==> config.mk <==
export PLATFORM = ihp-sg13g2
export DESIGN_NAME = axis_pkt_sink
export DESIGN_NICKNAME = d
export VERILOG_FILES = /design/src/rtl/axis_pkt_sink.sv
export SDC_FILE = /design/constraint.sdc
export NUM_CORES = 1
export LEC_CHECK = 0
export BUFFER_PORTS_ARGS = -buffer_cell sg13g2_buf_2
export CORE_ASPECT_RATIO = 0.7
export CORE_MARGIN = 20
export CORE_UTILIZATION = 37
export CTS_CLUSTER_DIAMETER = 30
export DETAILED_ROUTE_END_ITERATION = 12
export GPL_TIMING_DRIVEN = 0
export SETUP_SLACK_MARGIN = 0.2
export SLEW_MARGIN = 30
export SYNTH_ARGS = -nofsm -noshare
export SYNTH_HDL_FRONTEND = slang
export SYNTH_SLANG_ARGS = --single-unit
==> constraint.sdc <==
create_clock -name s_aclk -period 2.69 [get_ports s_aclk]
set_input_delay 0.538 -clock s_aclk [delete_from_list [all_inputs] [get_ports s_aclk]]
set_output_delay 0.538 -clock s_aclk [all_outputs]
set_load 0.03 [all_outputs]
==> src/rtl/axis_pkt_sink.sv <==
// AXI4-Stream packet sink: measures each packet (bytes, beats, masked XOR, framing errors) and emits one descriptor.
// Define AXIS_PKT_SINK_STATS_EN to add the stat_pkts/stat_errs counters.
module axis_pkt_sink #(
    parameter int DATA_W    = 64,
    parameter int KEEP_W    = DATA_W / 8,
    parameter int LEN_W     = 16,
    parameter int MAX_BYTES = 9600
) (
    input  logic              s_aclk,
    input  logic              s_aresetn,
    input  logic              s_axis_tvalid,
    output logic              s_axis_tready,
    input  logic [DATA_W-1:0] s_axis_tdata,
    input  logic [KEEP_W-1:0] s_axis_tkeep,
    input  logic              s_axis_tlast,
    output logic              pkt_valid,
    input  logic              pkt_ready,
    output logic [LEN_W-1:0]  pkt_bytes,
    output logic [LEN_W-1:0]  pkt_beats,
    output logic [DATA_W-1:0] pkt_xor,
    output logic [2:0]        pkt_err
`ifdef AXIS_PKT_SINK_STATS_EN
    ,
    output logic [31:0]       stat_pkts,
    output logic [31:0]       stat_errs
`endif
);

    typedef enum logic [1:0] {
        IDLE  = 2'd0,
        BODY  = 2'd1,
        DRAIN = 2'd2
    } state_t;

    localparam logic [LEN_W-1:0] MAX_BYTES_L = LEN_W'(MAX_BYTES);

    state_t             state_q, state_d;
    logic               readyEn_q;
    logic [LEN_W-1:0]   bytes_q, bytes_d;
    logic [LEN_W-1:0]   beats_q, beats_d;
    logic [DATA_W-1:0]  xor_q, xor_d;
    logic [2:0]         err_q, err_d;
    logic               pktValid_q, pktValid_d;
    logic [LEN_W-1:0]   pktBytes_q, pktBytes_d;
    logic [LEN_W-1:0]   pktBeats_q, pktBeats_d;
    logic [DATA_W-1:0]  pktXor_q, pktXor_d;
    logic [2:0]         pktErr_q, pktErr_d;

    logic               tready;
    logic               xorFreeze;
    logic               beatTaken;
    logic               lastTaken;
    logic [LEN_W:0]     keepCount;
    logic [LEN_W:0]     bytesSum;
    logic [LEN_W-1:0]   bytesNew;
    logic [LEN_W-1:0]   beatsNew;
    logic [DATA_W-1:0]  byteMask;
    logic [DATA_W-1:0]  xorNew;
    logic [2:0]         errNew;
    logic               keepFull;
    logic               lastKeepOk;

    assign beatTaken = s_axis_tvalid & tready;
    assign lastTaken = beatTaken & s_axis_tlast;

    always_ff @(posedge s_aclk or negedge s_aresetn) begin
        if (!s_aresetn) begin
            state_q <= IDLE;
        end else begin
            state_q <= state_d;
        end
    end

    // Oversize packets park in DRAIN until their tlast so the remainder is discarded.
    always_comb begin
        state_d = state_q;
        if (beatTaken) begin
            if (s_axis_tlast) begin
                state_d = IDLE;
            end else if (state_q == DRAIN || errNew[2]) begin
                state_d = DRAIN;
            end else begin
                state_d = BODY;
            end
        end
    end

    // A pending descriptor only blocks the stream while it is not being taken this cycle.
    always_comb begin
        xorFreeze = (state_q == DRAIN);
        tready    = readyEn_q & (~pktValid_q | pkt_ready);
    end

    always_comb begin
        keepCount = '0;
        byteMask  = '0;
        for (int i = 0; i < KEEP_W; i++) begin
            keepCount            = keepCount + {{LEN_W{1'b0}}, s_axis_tkeep[i]};
            byteMask[8*i +: 8]   = {8{s_axis_tkeep[i]}};
        end
        bytesSum   = {1'b0, bytes_q} + keepCount;
        bytesNew   = bytesSum[LEN_W] ? '1 : bytesSum[LEN_W-1:0];
        beatsNew   = (&beats_q) ? beats_q : beats_q + LEN_W'(1);
        keepFull   = &s_axis_tkeep;
        lastKeepOk = (s_axis_tkeep != '0) &&
                     ((s_axis_tkeep & (s_axis_tkeep + KEEP_W'(1))) == '0);
        xorNew     = xorFreeze ? xor_q : (xor_q ^ (s_axis_tdata & byteMask));
        errNew[2]  = err_q[2] | (bytesNew > MAX_BYTES_L);
        errNew[1]  = err_q[1] | (s_axis_tlast & ~lastKeepOk);
        errNew[0]  = err_q[0] | (~s_axis_tlast & ~keepFull);
    end

    always_comb begin
        bytes_d = bytes_q;
        beats_d = beats_q;
        xor_d   = xor_q;
        err_d   = err_q;
        if (lastTaken) begin
            bytes_d = '0;
            beats_d = '0;
            xor_d   = '0;
            err_d   = '0;
        end else if (beatTaken) begin
            bytes_d = bytesNew;
            beats_d = beatsNew;
            xor_d   = xorNew;
            err_d   = errNew;
        end
    end

    // A tlast on the same edge as a descriptor handshake reloads without a bubble.
    always_comb begin
        pktValid_d = pktValid_q;
        pktBytes_d = pktBytes_q;
        pktBeats_d = pktBeats_q;
        pktXor_d   = pktXor_q;
        pktErr_d   = pktErr_q;
        if (lastTaken) begin
            pktValid_d = 1'b1;
            pktBytes_d = bytesNew;
            pktBeats_d = beatsNew;
            pktXor_d   = xorNew;
            pktErr_d   = errNew;
        end else if (pktValid_q && pkt_ready) begin
            pktValid_d = 1'b0;
            pktBytes_d = '0;
            pktBeats_d = '0;
            pktXor_d   = '0;
            pktErr_d   = '0;
        end
    end

    always_ff @(posedge s_aclk or negedge s_aresetn) begin
        if (!s_aresetn) begin
            readyEn_q  <= 1'b0;
            bytes_q    <= '0;
            beats_q    <= '0;
            xor_q      <= '0;
            err_q      <= '0;
            pktValid_q <= 1'b0;
            pktBytes_q <= '0;
            pktBeats_q <= '0;
            pktXor_q   <= '0;
            pktErr_q   <= '0;
        end else begin
            readyEn_q  <= 1'b1;
            bytes_q    <= bytes_d;
            beats_q    <= beats_d;
            xor_q      <= xor_d;
            err_q      <= err_d;
            pktValid_q <= pktValid_d;
            pktBytes_q <= pktBytes_d;
            pktBeats_q <= pktBeats_d;
            pktXor_q   <= pktXor_d;
            pktErr_q   <= pktErr_d;
        end
    end

    assign s_axis_tready = tready;
    assign pkt_valid     = pktValid_q;
    assign pkt_bytes     = pktBytes_q;
    assign pkt_beats     = pktBeats_q;
    assign pkt_xor       = pktXor_q;
    assign pkt_err       = pktErr_q;

`ifdef AXIS_PKT_SINK_STATS_EN
    logic [31:0] statPkts_q, statPkts_d;
    logic [31:0] statErrs_q, statErrs_d;

    always_comb begin
        statPkts_d = statPkts_q;
        statErrs_d = statErrs_q;
        if (lastTaken) begin
            statPkts_d = statPkts_q + 32'd1;
            if (errNew != 3'b000) begin
                statErrs_d = statErrs_q + 32'd1;
            end
        end
    end

    always_ff @(posedge s_aclk or negedge s_aresetn) begin
        if (!s_aresetn) begin
            statPkts_q <= '0;
            statErrs_q <= '0;
        end else begin
            statPkts_q <= statPkts_d;
            statErrs_q <= statErrs_d;
        end
    end

    assign stat_pkts = statPkts_q;
    assign stat_errs = statErrs_q;
`endif

endmodule

## After elaboration in Yosys (flattened, before gate mapping)

Cells that the tools add are included.
Widths: inputs -> output; s select.

- Flip-flop bits (word level): 202
- Output and inout bits: 101
- Input bits: 77

- Mux-type cells: 22
- Add/sub/neg operators: 10
- Bitwise gates (word level): 16
- Reductions and logical operators: 9
- Order comparisons: 1
- Equal/unequal tests: 1

Operators by type and width:

| kind | count |
|---|---|
| $mux 64 | 5 |
| $mux 16 | 9 |
| $and 64x64->64 | 1 |
| $xor 64x64->64 | 1 |
| $add 16x8->17 | 1 |
| $add 16x1->16 const B | 1 |
| $gt 16x14->1 const B | 1 |
| $reduce_and 16->1 | 1 |
| $mux 3 | 4 |
| $add 7x1->8 | 1 |
| $add 8x1->8 const B | 1 |
| $and 8x8->8 | 1 |
| $logic_not 8->1 | 1 |
| $reduce_and 8->1 | 1 |
| $reduce_bool 8->1 | 1 |
| $add 6x1->7 | 1 |
| $add 5x1->6 | 1 |
| $add 4x1->5 | 1 |
| $and 1x1->1 | 5 |
| $add 3x1->4 | 1 |
| $mux 2 | 2 |
| $not 1->1 | 4 |
| $or 1x1->1 | 4 |
| $reduce_bool 2->1 | 2 |
| 6 further kinds | 8 |

## Longest topological paths before layout

Gate-level depths: netlist of the first run.

- Depth in word-level cells: 14
- Gate-level depth with buffers: 19
- Mapped depth without buffers: 11

## Worst setup path before layout of the first run

Ideal clock, no wire load.

- Path type: input to register
- Start: input port s_axis_tkeep[0]
- End: register bytes_q[14]
- Path buffers: 6
- Data required time: 2,570 ps
- Library setup time: 120 ps
- Path slack: 188 ps
- Cell stages on the path: 17
- Data arrival time: 2,382 ps
- Cell sequence: buf_8 and2_1 buf_4 a221oi_1 nand4_1 buf_4 xnor2_1 buf_4 a221oi_1 or4_1 buf_8 a22oi_1 buf_4 nor3_2 and3_2 and4_1 nor3_1

- Cells in the longest elaborated chain, start to end: 11

RTL lines:

| what | line | RTL |
|---|---|---|
| from (decl) | 14 | `input logic [KEEP_W-1:0] s_axis_tkeep,` |
| $add 1x1->2 | 98 | `keepCount = keepCount + {{LEN_W{1'b0}}, s_axis_tkeep[i]};` |
| $add 2x1->3 | 98 |  |
| $add 3x1->4 | 98 |  |
| $add 4x1->5 | 98 |  |
| $add 5x1->6 | 98 |  |
| $add 6x1->7 | 98 |  |
| $add 7x1->8 | 98 |  |
| $add 16x8->17 | 101 | `bytesSum = {1'b0, bytes_q} + keepCount;` |
| $mux 16 | 102 | `bytesNew = bytesSum[LEN_W] ? '1 : bytesSum[LEN_W-1:0];` |
| $mux 16 | 123 | `end else if (beatTaken) begin` |
| $mux 16 | 118 | `if (lastTaken) begin` |
| to (signal assigned) | 167 | `bytes_q <= bytes_d;` |
| to (decl) | 39 | `logic [LEN_W-1:0] bytes_q, bytes_d;` |

Every way passes these cells. The select of a mux whose other input is x is not followed.
A chain may end at the register's enable or synchronous reset.

## Worst setup path after layout of the first run

- Start: input port s_axis_tkeep[0]
- End: register state_q[1]

- Cells in the longest elaborated chain, start to end: 14

RTL lines:

| what | line | RTL |
|---|---|---|
| $add 1x1->2 | 98 |  |
| $add 2x1->3 | 98 |  |
| $add 3x1->4 | 98 |  |
| $add 4x1->5 | 98 |  |
| $add 5x1->6 | 98 |  |
| $add 6x1->7 | 98 |  |
| $add 7x1->8 | 98 |  |
| $add 16x8->17 | 101 |  |
| $mux 16 | 102 |  |
| $gt 16x14->1 | 108 | `errNew[2] = err_q[2] \| (bytesNew > MAX_BYTES_L);` |
| $or 1x1->1 | 108 |  |
| $logic_or 1x1->1 | 80 | `end else if (state_q == DRAIN \|\| errNew[2]) begin` |
| $mux 2 | 80 |  |
| $mux 2 | 78 | `if (s_axis_tlast) begin` |
| to (signal assigned) | 70 | `state_q <= state_d;` |
| to (decl) | 37 | `state_t state_q, state_d;` |

Every way passes these cells.

==> results of run 1 <==
[flip-flops by register name, indices dropped and copies added, names as in the netlist]
signal     cells
pkt_xor       64
pkt_beats     16
pkt_bytes     16
beats_q       16
pkt_err        3
err_q          3
bytes_q       16
pkt_valid      1
xor_q         64
readyEn_q      1
state_q        2
[synth_stat cells]
library cell,number
nand2_1,232
dfrbpq_1,202
o21ai_1,173
a21oi_1,140
buf_1,87
nor3_1,70
xor2_1,69
a21o_1,35
and2_1,35
nor2_1,33
xnor2_1,26
inv_1,18
a22oi_1,17
nand3_1,14
buf_2,10
and4_1,9
or2_1,8
a221oi_1,6
nand2b_1,6
nor2b_1,6
and3_1,5
buf_4,5
mux2_1,5
nor4_1,4
buf_8,3
nand4_1,3
and3_2,2
nor3_2,2
or4_1,2
a21oi_2,1
buf_16,1
nand3b_1,1
nor2_2,1
tiehi,1
[per-layer routing]
layer   GRT usage  wire length [um]  vias up
Metal3      0.151             23300      168
Metal5          0                33        -
Metal1          -                 -     5146
Metal4    0.00157              1040        6
Metal2      0.202             25200     4733
[cell families after synthesis]
group,count (synthesis)
and+or+nand+nor,433
AOI/OAI and AO/OA,372
DFF,202
buffers and inverters,124
xor gates and xnor gates,95
muxes,5
other,1
[cell type report]
cell class	instances	area [um^2]
Buffer	106	973
Clock buffer	91	3890
Clock inverter	21	140
Fill cell	2941	25400
Inverter	18	98.0
Multi-Input combinational cell	905	8670
Sequential cell	202	9900
Tie cell	1	7.26
Timing Repair Buffer	298	2710
[power groups by stage]
stage / logic [W] / registers [W] / clock network [W]
after floorplan: 0.00123 / 0.00577 / 0
after global placement: 0.00230 / 0.00548 / 0
after detailed placement: 0.00240 / 0.00548 / 0
after CTS: 0.00247 / 0.00546 / 0.00619
after global routing: 0.00275 / 0.00552 / 0.00635
final: 0.00251 / 0.00546 / 0.00616
[final timing paths]
| path | endpoint | depth (start not counted) |
|---|---|---|
| max in group asynchronous | bytes_q[4] | 6 |
| hold reg to reg | err_q[1] | 1 |
| setup / recovery | state_q[1] | 20 |
| hold / removal | err_q[1] | 1 |
| min in group asynchronous | xor_q[40] | 3 |
| setup reg to reg | state_q[1] | 18 |
[through the flow]
step	cell area (um^2)	util
global route	26400	0.509
detailed placement	21800	0.421
CTS	26000	0.503
global placement	21100	0.407
finish	26400	0.509
floorplan	19500	-
[timing repair]
| action | CTS | global route |
|---|---|---|
| pin swaps | 10 | 19 |
| setup buffers | 12 | 12 |
| endpoints found under the setup margin | 62 | 33 |
| resized for setup | 24 | 32 |
[worst max-delay path, cell delays in order]
cell and delay (ps):
buf_16 60, buf_16 70, and2_1 90, buf_8 80, a221oi_1 140, nand4_1 150, buf_4 110, xnor2_1 90
buf_4 120, buf_8 70, a21oi_1 80, or4_1 260, buf_8 100, a22oi_1 80, buf_2 100, and3_1 150
a221oi_1 90, buf_2 110, o21ai_1 140, a21o_1 140
==> impl_metrics.json, run 1 <==
{
  "ys_warn_count": 1,
  "final_common_cell": "nand2_1",
  "startpoint_type": "primary input",
  "worstReg2RegStart": "bytes_q[0]",
  "maxSlewHeadroom": 0.883,
  "cp.required_ps": 2950,
  "power_frac_clock": 0.436,
  "finalWorstSetupSlack_ps": 203,
  "power_density_nw_per_um2": 536,
  "criticalPathCategory": "primary input to flip-flop",
  "p_seq_frac": 0.386,
  "clk_path_buf_depth": 3,
  "rsz0062_at_grt": "true",
  "placed_cells": 1506,
  "synth.area.top_cells": "dfrbpq_1, nand2_1, o21ai_1, a21oi_1, xor2_1",
  "cts-root-buf": "buf_8",
  "fp.dieW_um": 315,
  "muxShareOfSynthArea": 0.00465,
  "vdd_ir_drop_max_mv": 14.2,
  "synth_comb_area_leader": "compound AO/OA/AOI/OAI gates",
  "start_util": 0.377,
  "synth_compound_area_frac": 0.183,
  "fin_setup_tns_ps": 0,
  "syn_avg_cell_area_um2": 15.8,
  "cp-startpoint": "s_axis_tkeep[0]",
  "antenna_found_initial": 0,
  "post-place-ws_ps": -607,
  "numPortBuffers": 171,
  "cts_tree": "built",
  "p_total_w": 0.0141,
  "vias": 10053,
  "wl_per_cell_um": 30.2,
  "p_switching_w": 0.00341,
  "layout.cells.non_filler": 1642,
  "area_delta_synth_final_pct": 35.2,
  "critPathCaptureType": "flip-flop",
  "ant_nets": 0,
  "clk_pin_slew_ps": 20,
  "cts_hold_buf": 0,
  "post-route-min-period_ps": 2490,
  "drive_gt1_frac": 0.203,
  "synth_top_area_frac": 0.507,
  "rows": 50,
  "synth_cell_types": 34,
  "grt_usage": 0.0873,
  "tap_cells": 0,
  "synth_fp_nets": 1309,
  "cts_buffers": 75,
  "pwr-share-comb": 0.178,
  "drc_errors": 0,
  "slew_viol_final": 0,
  "maxCapViolCount": 0,
  "dr.pass1.iters": 4,
  "failed_checks": "fanout limit",
  "grt_first_pass_wirelength_um": 74100,
  "grt_pass1_vias": 10270,
  "htreeDepth": 4,
  "nNetsFinal": 1684,
  "worstPathArrival_ps": 2750,
  "cts_num_sinks": 202,
  "viasPerCell": 6.12,
  "synth_simple_gate_area_frac": 0.183,
  "clock-skew-final_ps": 11.0,
  "drv_fanout": 1,
  "switching_share": 0.241,
  "cp_max_fo": 5,
  "p_leak_nw": 1800,
  "synth_xor_area_frac": 0.0707,
  "worst_pin_slew_ps": 293,
  "rrSetupSlack_ps": 280,
  "synth_top_area_cell": "dfrbpq_1",
  "min_from": "err_q[1]",
  "syn_inst": 1232,
  "diodes": 0,
  "die_h_um": 232,
  "finalHoldViolations": 0,
  "synth_seq_cells": 202,
  "final_cell_mix": "nand2_1, dfrbpq_1, buf_1, buf_2, o21ai_1",
  "wirelength_um": 49600,
  "place_hpwl_um": 37600,
  "min_period_over_period": 0.924,
  "grt_max_degree": 17,
  "cellInternalPower_w": 0.0107,
  "fmax_mhz": 402,
  "core_um2": 51800,
  "clock_latency_ps": 390,
  "place.gp.congestion": 0.497,
  "min_path_type": "flip-flop to flip-flop",
  "setup_viol": 0,
  "status": "complete, but fails checks",
  "ios": 178,
  "first_iter_violations": 512,
  "grt_overflow_total": 0,
  "fin_hold_ws_ps": 269,
  "design.die.area_um2": 73000,
  "yosysSeqAreaShare": 0.507,
  "syn-cell-area_um2": 19500
}
Note: power is estimated with default switching activity, not from simulation.
==> run 2, diff against run 1 <==
- clock period: 2.69 -> 1.99 ns (I/O delays scaled with it)
==> impl_metrics.json, run 2 (synthesis results as in run 1) <==
{
  "timing.rr.end": "pkt_bytes[13]",
  "grt_util_metal4": 0.000465,
  "cpMaxStageDelayCell": "nor3_2",
  "tap_cells": 0,
  "clock_latency_ps": 400,
  "first_iter_violations": 564,
  "worstReg2RegStart": "bytes_q[0]",
  "min_period_over_period": 1.20,
  "maxCapViolCount": 0,
  "clk_pin_slew_ps": 20,
  "worstPathArrival_ps": 2640,
  "min_path_type": "primary input to flip-flop",
  "cts-root-buf": "buf_8",
  "worst_pin_slew_ps": 294,
  "fin_setup_tns_ps": -11220,
  "failed_checks": "fanout limit, setup timing",
  "final_common_cell": "nand2_1",
  "metal3_usage": 0.152,
  "rows": 50,
  "numPortBuffers": 171,
  "rsz0062_at_grt": "true",
  "diodes": 0,
  "clock-skew-final_ps": 14.0,
  "ff2ff_path_depth": 19,
  "grt_max_degree": 17,
  "worstPathCellList": "buf_2 > buf_4 > buf_2 > nor2_1 > a221oi_1 > nand4_1 > buf_4 > buf_8 > mux2_1 > buf_1 > buf_1 > a22oi_1 > and2_1 > a22oi_1 > buf_4 > buf_8 > nor3_2 > nand3_1 > buf_2 > nor2_2 > o21ai_1",
  "place.gp.congestion": 0.504,
  "final_cell_mix": "nand2_1, dfrbpq_1, buf_2, buf_1, o21ai_1",
  "drc_errors": 0,
  "cp.required_ps": 2250,
  "nNetsFinal": 1730,
  "grt_overflow_total": 0,
  "fp.dieW_um": 315,
  "setup_viol": 55,
  "grt_usage": 0.0894,
  "grtUsagemetal2": 0.211,
  "vias": 10343,
  "grt_pass1_vias": 10536,
  "core_um2": 51800,
  "min_path_cells": 3,
  "wirelength_um": 51100,
  "cts_buffers": 76,
  "antenna_found_initial": 0,
  "fmax_mhz": 420,
  "p_leak_nw": 1760,
  "cts_hold_buf": 0,
  "htreeDepth": 4,
  "status": "complete, but fails checks",
  "maxSlewHeadroom": 0.883,
  "design.die.area_um2": 73000,
  "startpoint_type": "primary input",
  "finalHoldViolations": 0,
  "critPathCaptureType": "flip-flop",
  "drive_gt1_frac": 0.245,
  "post-route-min-period_ps": 2380,
  "dr.pass1.iters": 5,
  "rrSetupSlack_ps": -370,
  "clk_path_buf_depth": 3,
  "die_h_um": 232,
  "vdd_ir_drop_max_mv": 18.1,
  "slew_viol_final": 0,
  "cts_num_sinks": 202,
  "start_util": 0.377,
  "area_delta_synth_final_pct": 40.4,
  "fin_hold_ws_ps": 230,
  "cp_max_fo": 8,
  "power_density_nw_per_um2": 702,
  "criticalPathCategory": "primary input to flip-flop",
  "min_from": "pkt_ready",
  "ant_nets": 0,
  "ios": 178,
  "cts_tree": "built",
  "utilization": 0.529,
  "wl_per_cell_um": 30.2,
  "viasPerCell": 6.11,
  "top_usage_layer": "Metal2",
  "place_hpwl_um": 37400,
  "hold_end": "pkt_valid",
  "finalWorstSetupSlack_ps": -389,
  "grt_first_pass_wirelength_um": 75800,
  "drv_fanout": 1,
  "critPathMaxStageDelay_ps": 170,
  "post-place-ws_ps": -1150
}
run 2: cell types whose count changed in the layout (fill, tap and decap cells not counted), moves of 6 or more:
cell	previous run	this run
buf_8	21	36
a21oi_2	2	34
a21oi_1	139	107
inv_2	8	14
buf_4	8	17
buf_2	188	199
run 2: how the worst max path moves through the flow:
stage / from / endpoint / cells past startpoint
after floorplan: s_axis_tkeep[0] / bytes_q[14] / 17
after global placement: s_aresetn / pkt_xor[36] / 1
after detailed placement: pkt_ready / pkt_bytes[7] / 15
after CTS: bytes_q[0] / state_q[1] / 18
after global routing: bytes_q[0] / pkt_bytes[13] / 18
final: s_axis_tkeep[3] / pkt_bytes[13] / 21
run 2: layer usage:
metal	wire length, um	vias up
Metal1	-	5258
Metal2	26100	4870
Metal5	0	-
Metal3	23800	215
Metal4	1090	0
run 2: cell type report:
cell class                 instances  area [um^2]
clock inverter                    30          200
multi-input combinational        905         8870
fill                            2851        24400
tie                                1         7.26
inverter                          18         98.0
timing repair buffer             343         3350
buffer                           106         1110
clock buffer                      88         3860
sequential                       202         9900
run 2: critical path: cells and delay by family:
family | cells | cell delay (ps)
AO/OA/AOI/OAI | 4 | 450
buffers and inverters | 10 | 920
multiplexers | 1 | 140
AND/OR/NAND/NOR | 6 | 740
run 2: report_power, final:
part           total, W  internal [W]  switching [W]
clock           0.00835       0.00624        0.00211
combinational   0.00349       0.00144        0.00204
sequential      0.00738       0.00688       0.000503
run 2: timing repair:
| action | in CTS | in global routing |
|---|---|---|
| setup endpoints to repair | 171 | 130 |
| resized for setup | 103 | 45 |
| pin swaps | 42 | 33 |
| setup buffers | 51 | 18 |
run 2: metrics by stage:
stage	std cells	area, um^2	total power, W
after floorplan	1232	19600	0.00949
after global placement	1403	21100	0.0105
after detailed placement	1506	21900	0.0106
after CTS	1675	27000	0.0192
after global routing	1693	27400	0.0199
final	1693	27400	0.0192
==> run 3, diff against run 2 <==
- clock period: 1.99 -> 2.8 ns (I/O delays scaled with it)
==> impl_metrics.json, run 3 (synthesis results as in run 1) <==
{
  "wl_per_cell_um": 29.8,
  "placed_cells": 1504,
  "power_density_nw_per_um2": 513,
  "cellInternalPower_w": 0.0102,
  "slew_viol_final": 0,
  "cp.required_ps": 3060,
  "cp-startpoint": "s_axis_tkeep[3]",
  "grt_max_degree": 17,
  "p_switching_w": 0.00329,
  "worst_pin_slew_ps": 320,
  "htreeDepth": 4,
  "final_cell_mix": "nand2_1, dfrbpq_1, buf_1, buf_2, o21ai_1",
  "rsz0062_at_grt": "true",
  "start_util": 0.377,
  "worstPathArrival_ps": 2860,
  "maxSlewHeadroom": 0.873,
  "numPortBuffers": 171,
  "grt_first_pass_wirelength_um": 73300,
  "area_delta_synth_final_pct": 34.8,
  "finalWorstSetupSlack_ps": 208,
  "pwr-share-comb": 0.179,
  "post-place-ws_ps": -545,
  "criticalPathCategory": "primary input to flip-flop",
  "cts_tree": "built",
  "failed_checks": "fanout limit",
  "first_iter_violations": 472,
  "ant_nets": 0,
  "core_um2": 51800,
  "wl_metal3_um": 23500,
  "fill_cells": 2941,
  "min_period_over_period": 0.926,
  "grt_pass1_vias": 10288,
  "worstReg2RegStart": "bytes_q[0]",
  "place.gp.congestion": 0.501,
  "design.die.area_um2": 73000,
  "antenna_found_initial": 0,
  "cts-root-buf": "buf_8",
  "drv_fanout": 1,
  "min_path_type": "flip-flop to flip-flop",
  "power_frac_clock": 0.433,
  "wirelength_um": 49300,
  "ff2ff_path_depth": 18,
  "min_from": "err_q[1]",
  "nNetsFinal": 1691,
  "clock_latency_ps": 400,
  "p_seq_frac": 0.388,
  "dr.pass1.iters": 4,
  "p_leak_nw": 1800,
  "maxCapViolCount": 0,
  "rows": 50,
  "vdd_ir_drop_max_mv": 8.85,
  "startpoint_type": "primary input",
  "critPathCaptureType": "flip-flop",
  "clock-skew-final_ps": 17.4,
  "drive_gt1_frac": 0.198,
  "rrSetupSlack_ps": 270,
  "final_common_cell": "nand2_1",
  "diodes": 0,
  "cts_buffers": 80,
  "ios": 178,
  "clk_pin_slew_ps": 20,
  "routed-wl-metal4_um": 943,
  "fp.dieW_um": 315,
  "postPlaceCellArea_um2": 21800,
  "cts_num_sinks": 202,
  "grt_overflow_total": 0,
  "fmax_mhz": 386,
  "tap_cells": 0,
  "post-route-min-period_ps": 2590,
  "grt_usage": 0.0861,
  "die_h_um": 232,
  "fin_area_um2": 26300,
  "cp_max_fo": 8,
  "timing.rr.end": "bytes_q[14]",
  "viasPerCell": 6.08,
  "setup_viol": 0,
  "clk_path_buf_depth": 3,
  "min_path_cells": 1,
  "status": "complete, but fails checks",
  "wl_metal2_um": 24800,
  "vias": 10070,
  "finalHoldViolations": 0,
  "hold_end": "err_q[1]",
  "fin_hold_ws_ps": 276,
  "place_hpwl_um": 37200,
  "switching_share": 0.244,
  "layout.cells.non_filler": 1655,
  "drc_errors": 0
}
## run 3: cell types whose count changed in the layout (fill, tap and decap cells not counted), sizes merged
| cell | before | now |
|---|---|---|
| buf | 537 | 492 |
| inv | 48 | 55 |
## run 3: area by class of cell
class                      count  area (um^2)  share of cell area
buffer                       106          949              0.0361
clock buffer                  86         3770               0.143
clock inverter                37          243             0.00924
inverter                      18         98.0             0.00373
multi-input combinational    905         8650               0.329
sequential                   202         9900               0.376
tie                            1         7.26            0.000276
timing repair buffer         300         2690               0.102
## run 3: critical path, stage by stage
cell	delay (ps)
buf_2	70
buf_4	100
buf_8	80
nor2_1	40
a221oi_1	170
nand4_1	150
buf_4	110
xnor2_1	90
buf_4	100
buf_16	70
a221oi_1	200
or4_1	180
buf_8	80
a22oi_1	70
buf_4	100
buf_16	70
nor3_2	170
and3_2	210
and4_1	180
nor3_2	40
## run 3: worst max path at each step
stage / to / slack (ps) / cells past startpoint
global placement: pkt_xor[46] / -680 / 1
global route: bytes_q[14] / 60 / 20
detailed placement: bytes_q[0] / -540 / 21
CTS: pkt_err[2] / 220 / 18
finish: bytes_q[14] / 210 / 20
floorplan: bytes_q[14] / 280 / 17
## run 3: per-stage QoR
stage                     power [W]  TNS (ps)  utilization
after floorplan             0.00673         0            -
after global placement      0.00747   -118160        0.407
after detailed placement    0.00755    -21780        0.421
after CTS                    0.0134         0        0.500
after global routing         0.0140         0        0.508
final                        0.0135         0        0.508
## run 3: repair_timing
item,CTS,global route
pin swaps,6,16
endpoints found under the setup margin,39,30
gates resized for setup,15,26
setup buffers,7,21
hold buffers,0,0
## run 3: power groups by stage
stage	combinational [W]	clock (W)	sequential, W
3_3_place_gp	0.00221	0	0.00526
3_5_place_dp	0.00230	0	0.00526
5_1_grt	0.00263	0.00602	0.00530
2_1_floorplan	0.00119	0	0.00554
6_report	0.00241	0.00584	0.00524
4_1_cts	0.00234	0.00586	0.00524
## run 3: per-layer routing
| layer | vias to the layer above | track usage | part of all wire |
|---|---|---|---|
| Metal1 | 5172 | - | - |
| Metal3 | 167 | 0.150 | 0.48 |
| Metal4 | 2 | 0.000581 | 0.019 |
| Metal2 | 4729 | 0.198 | 0.50 |
| Metal5 | - | 0 | 0.00057 |
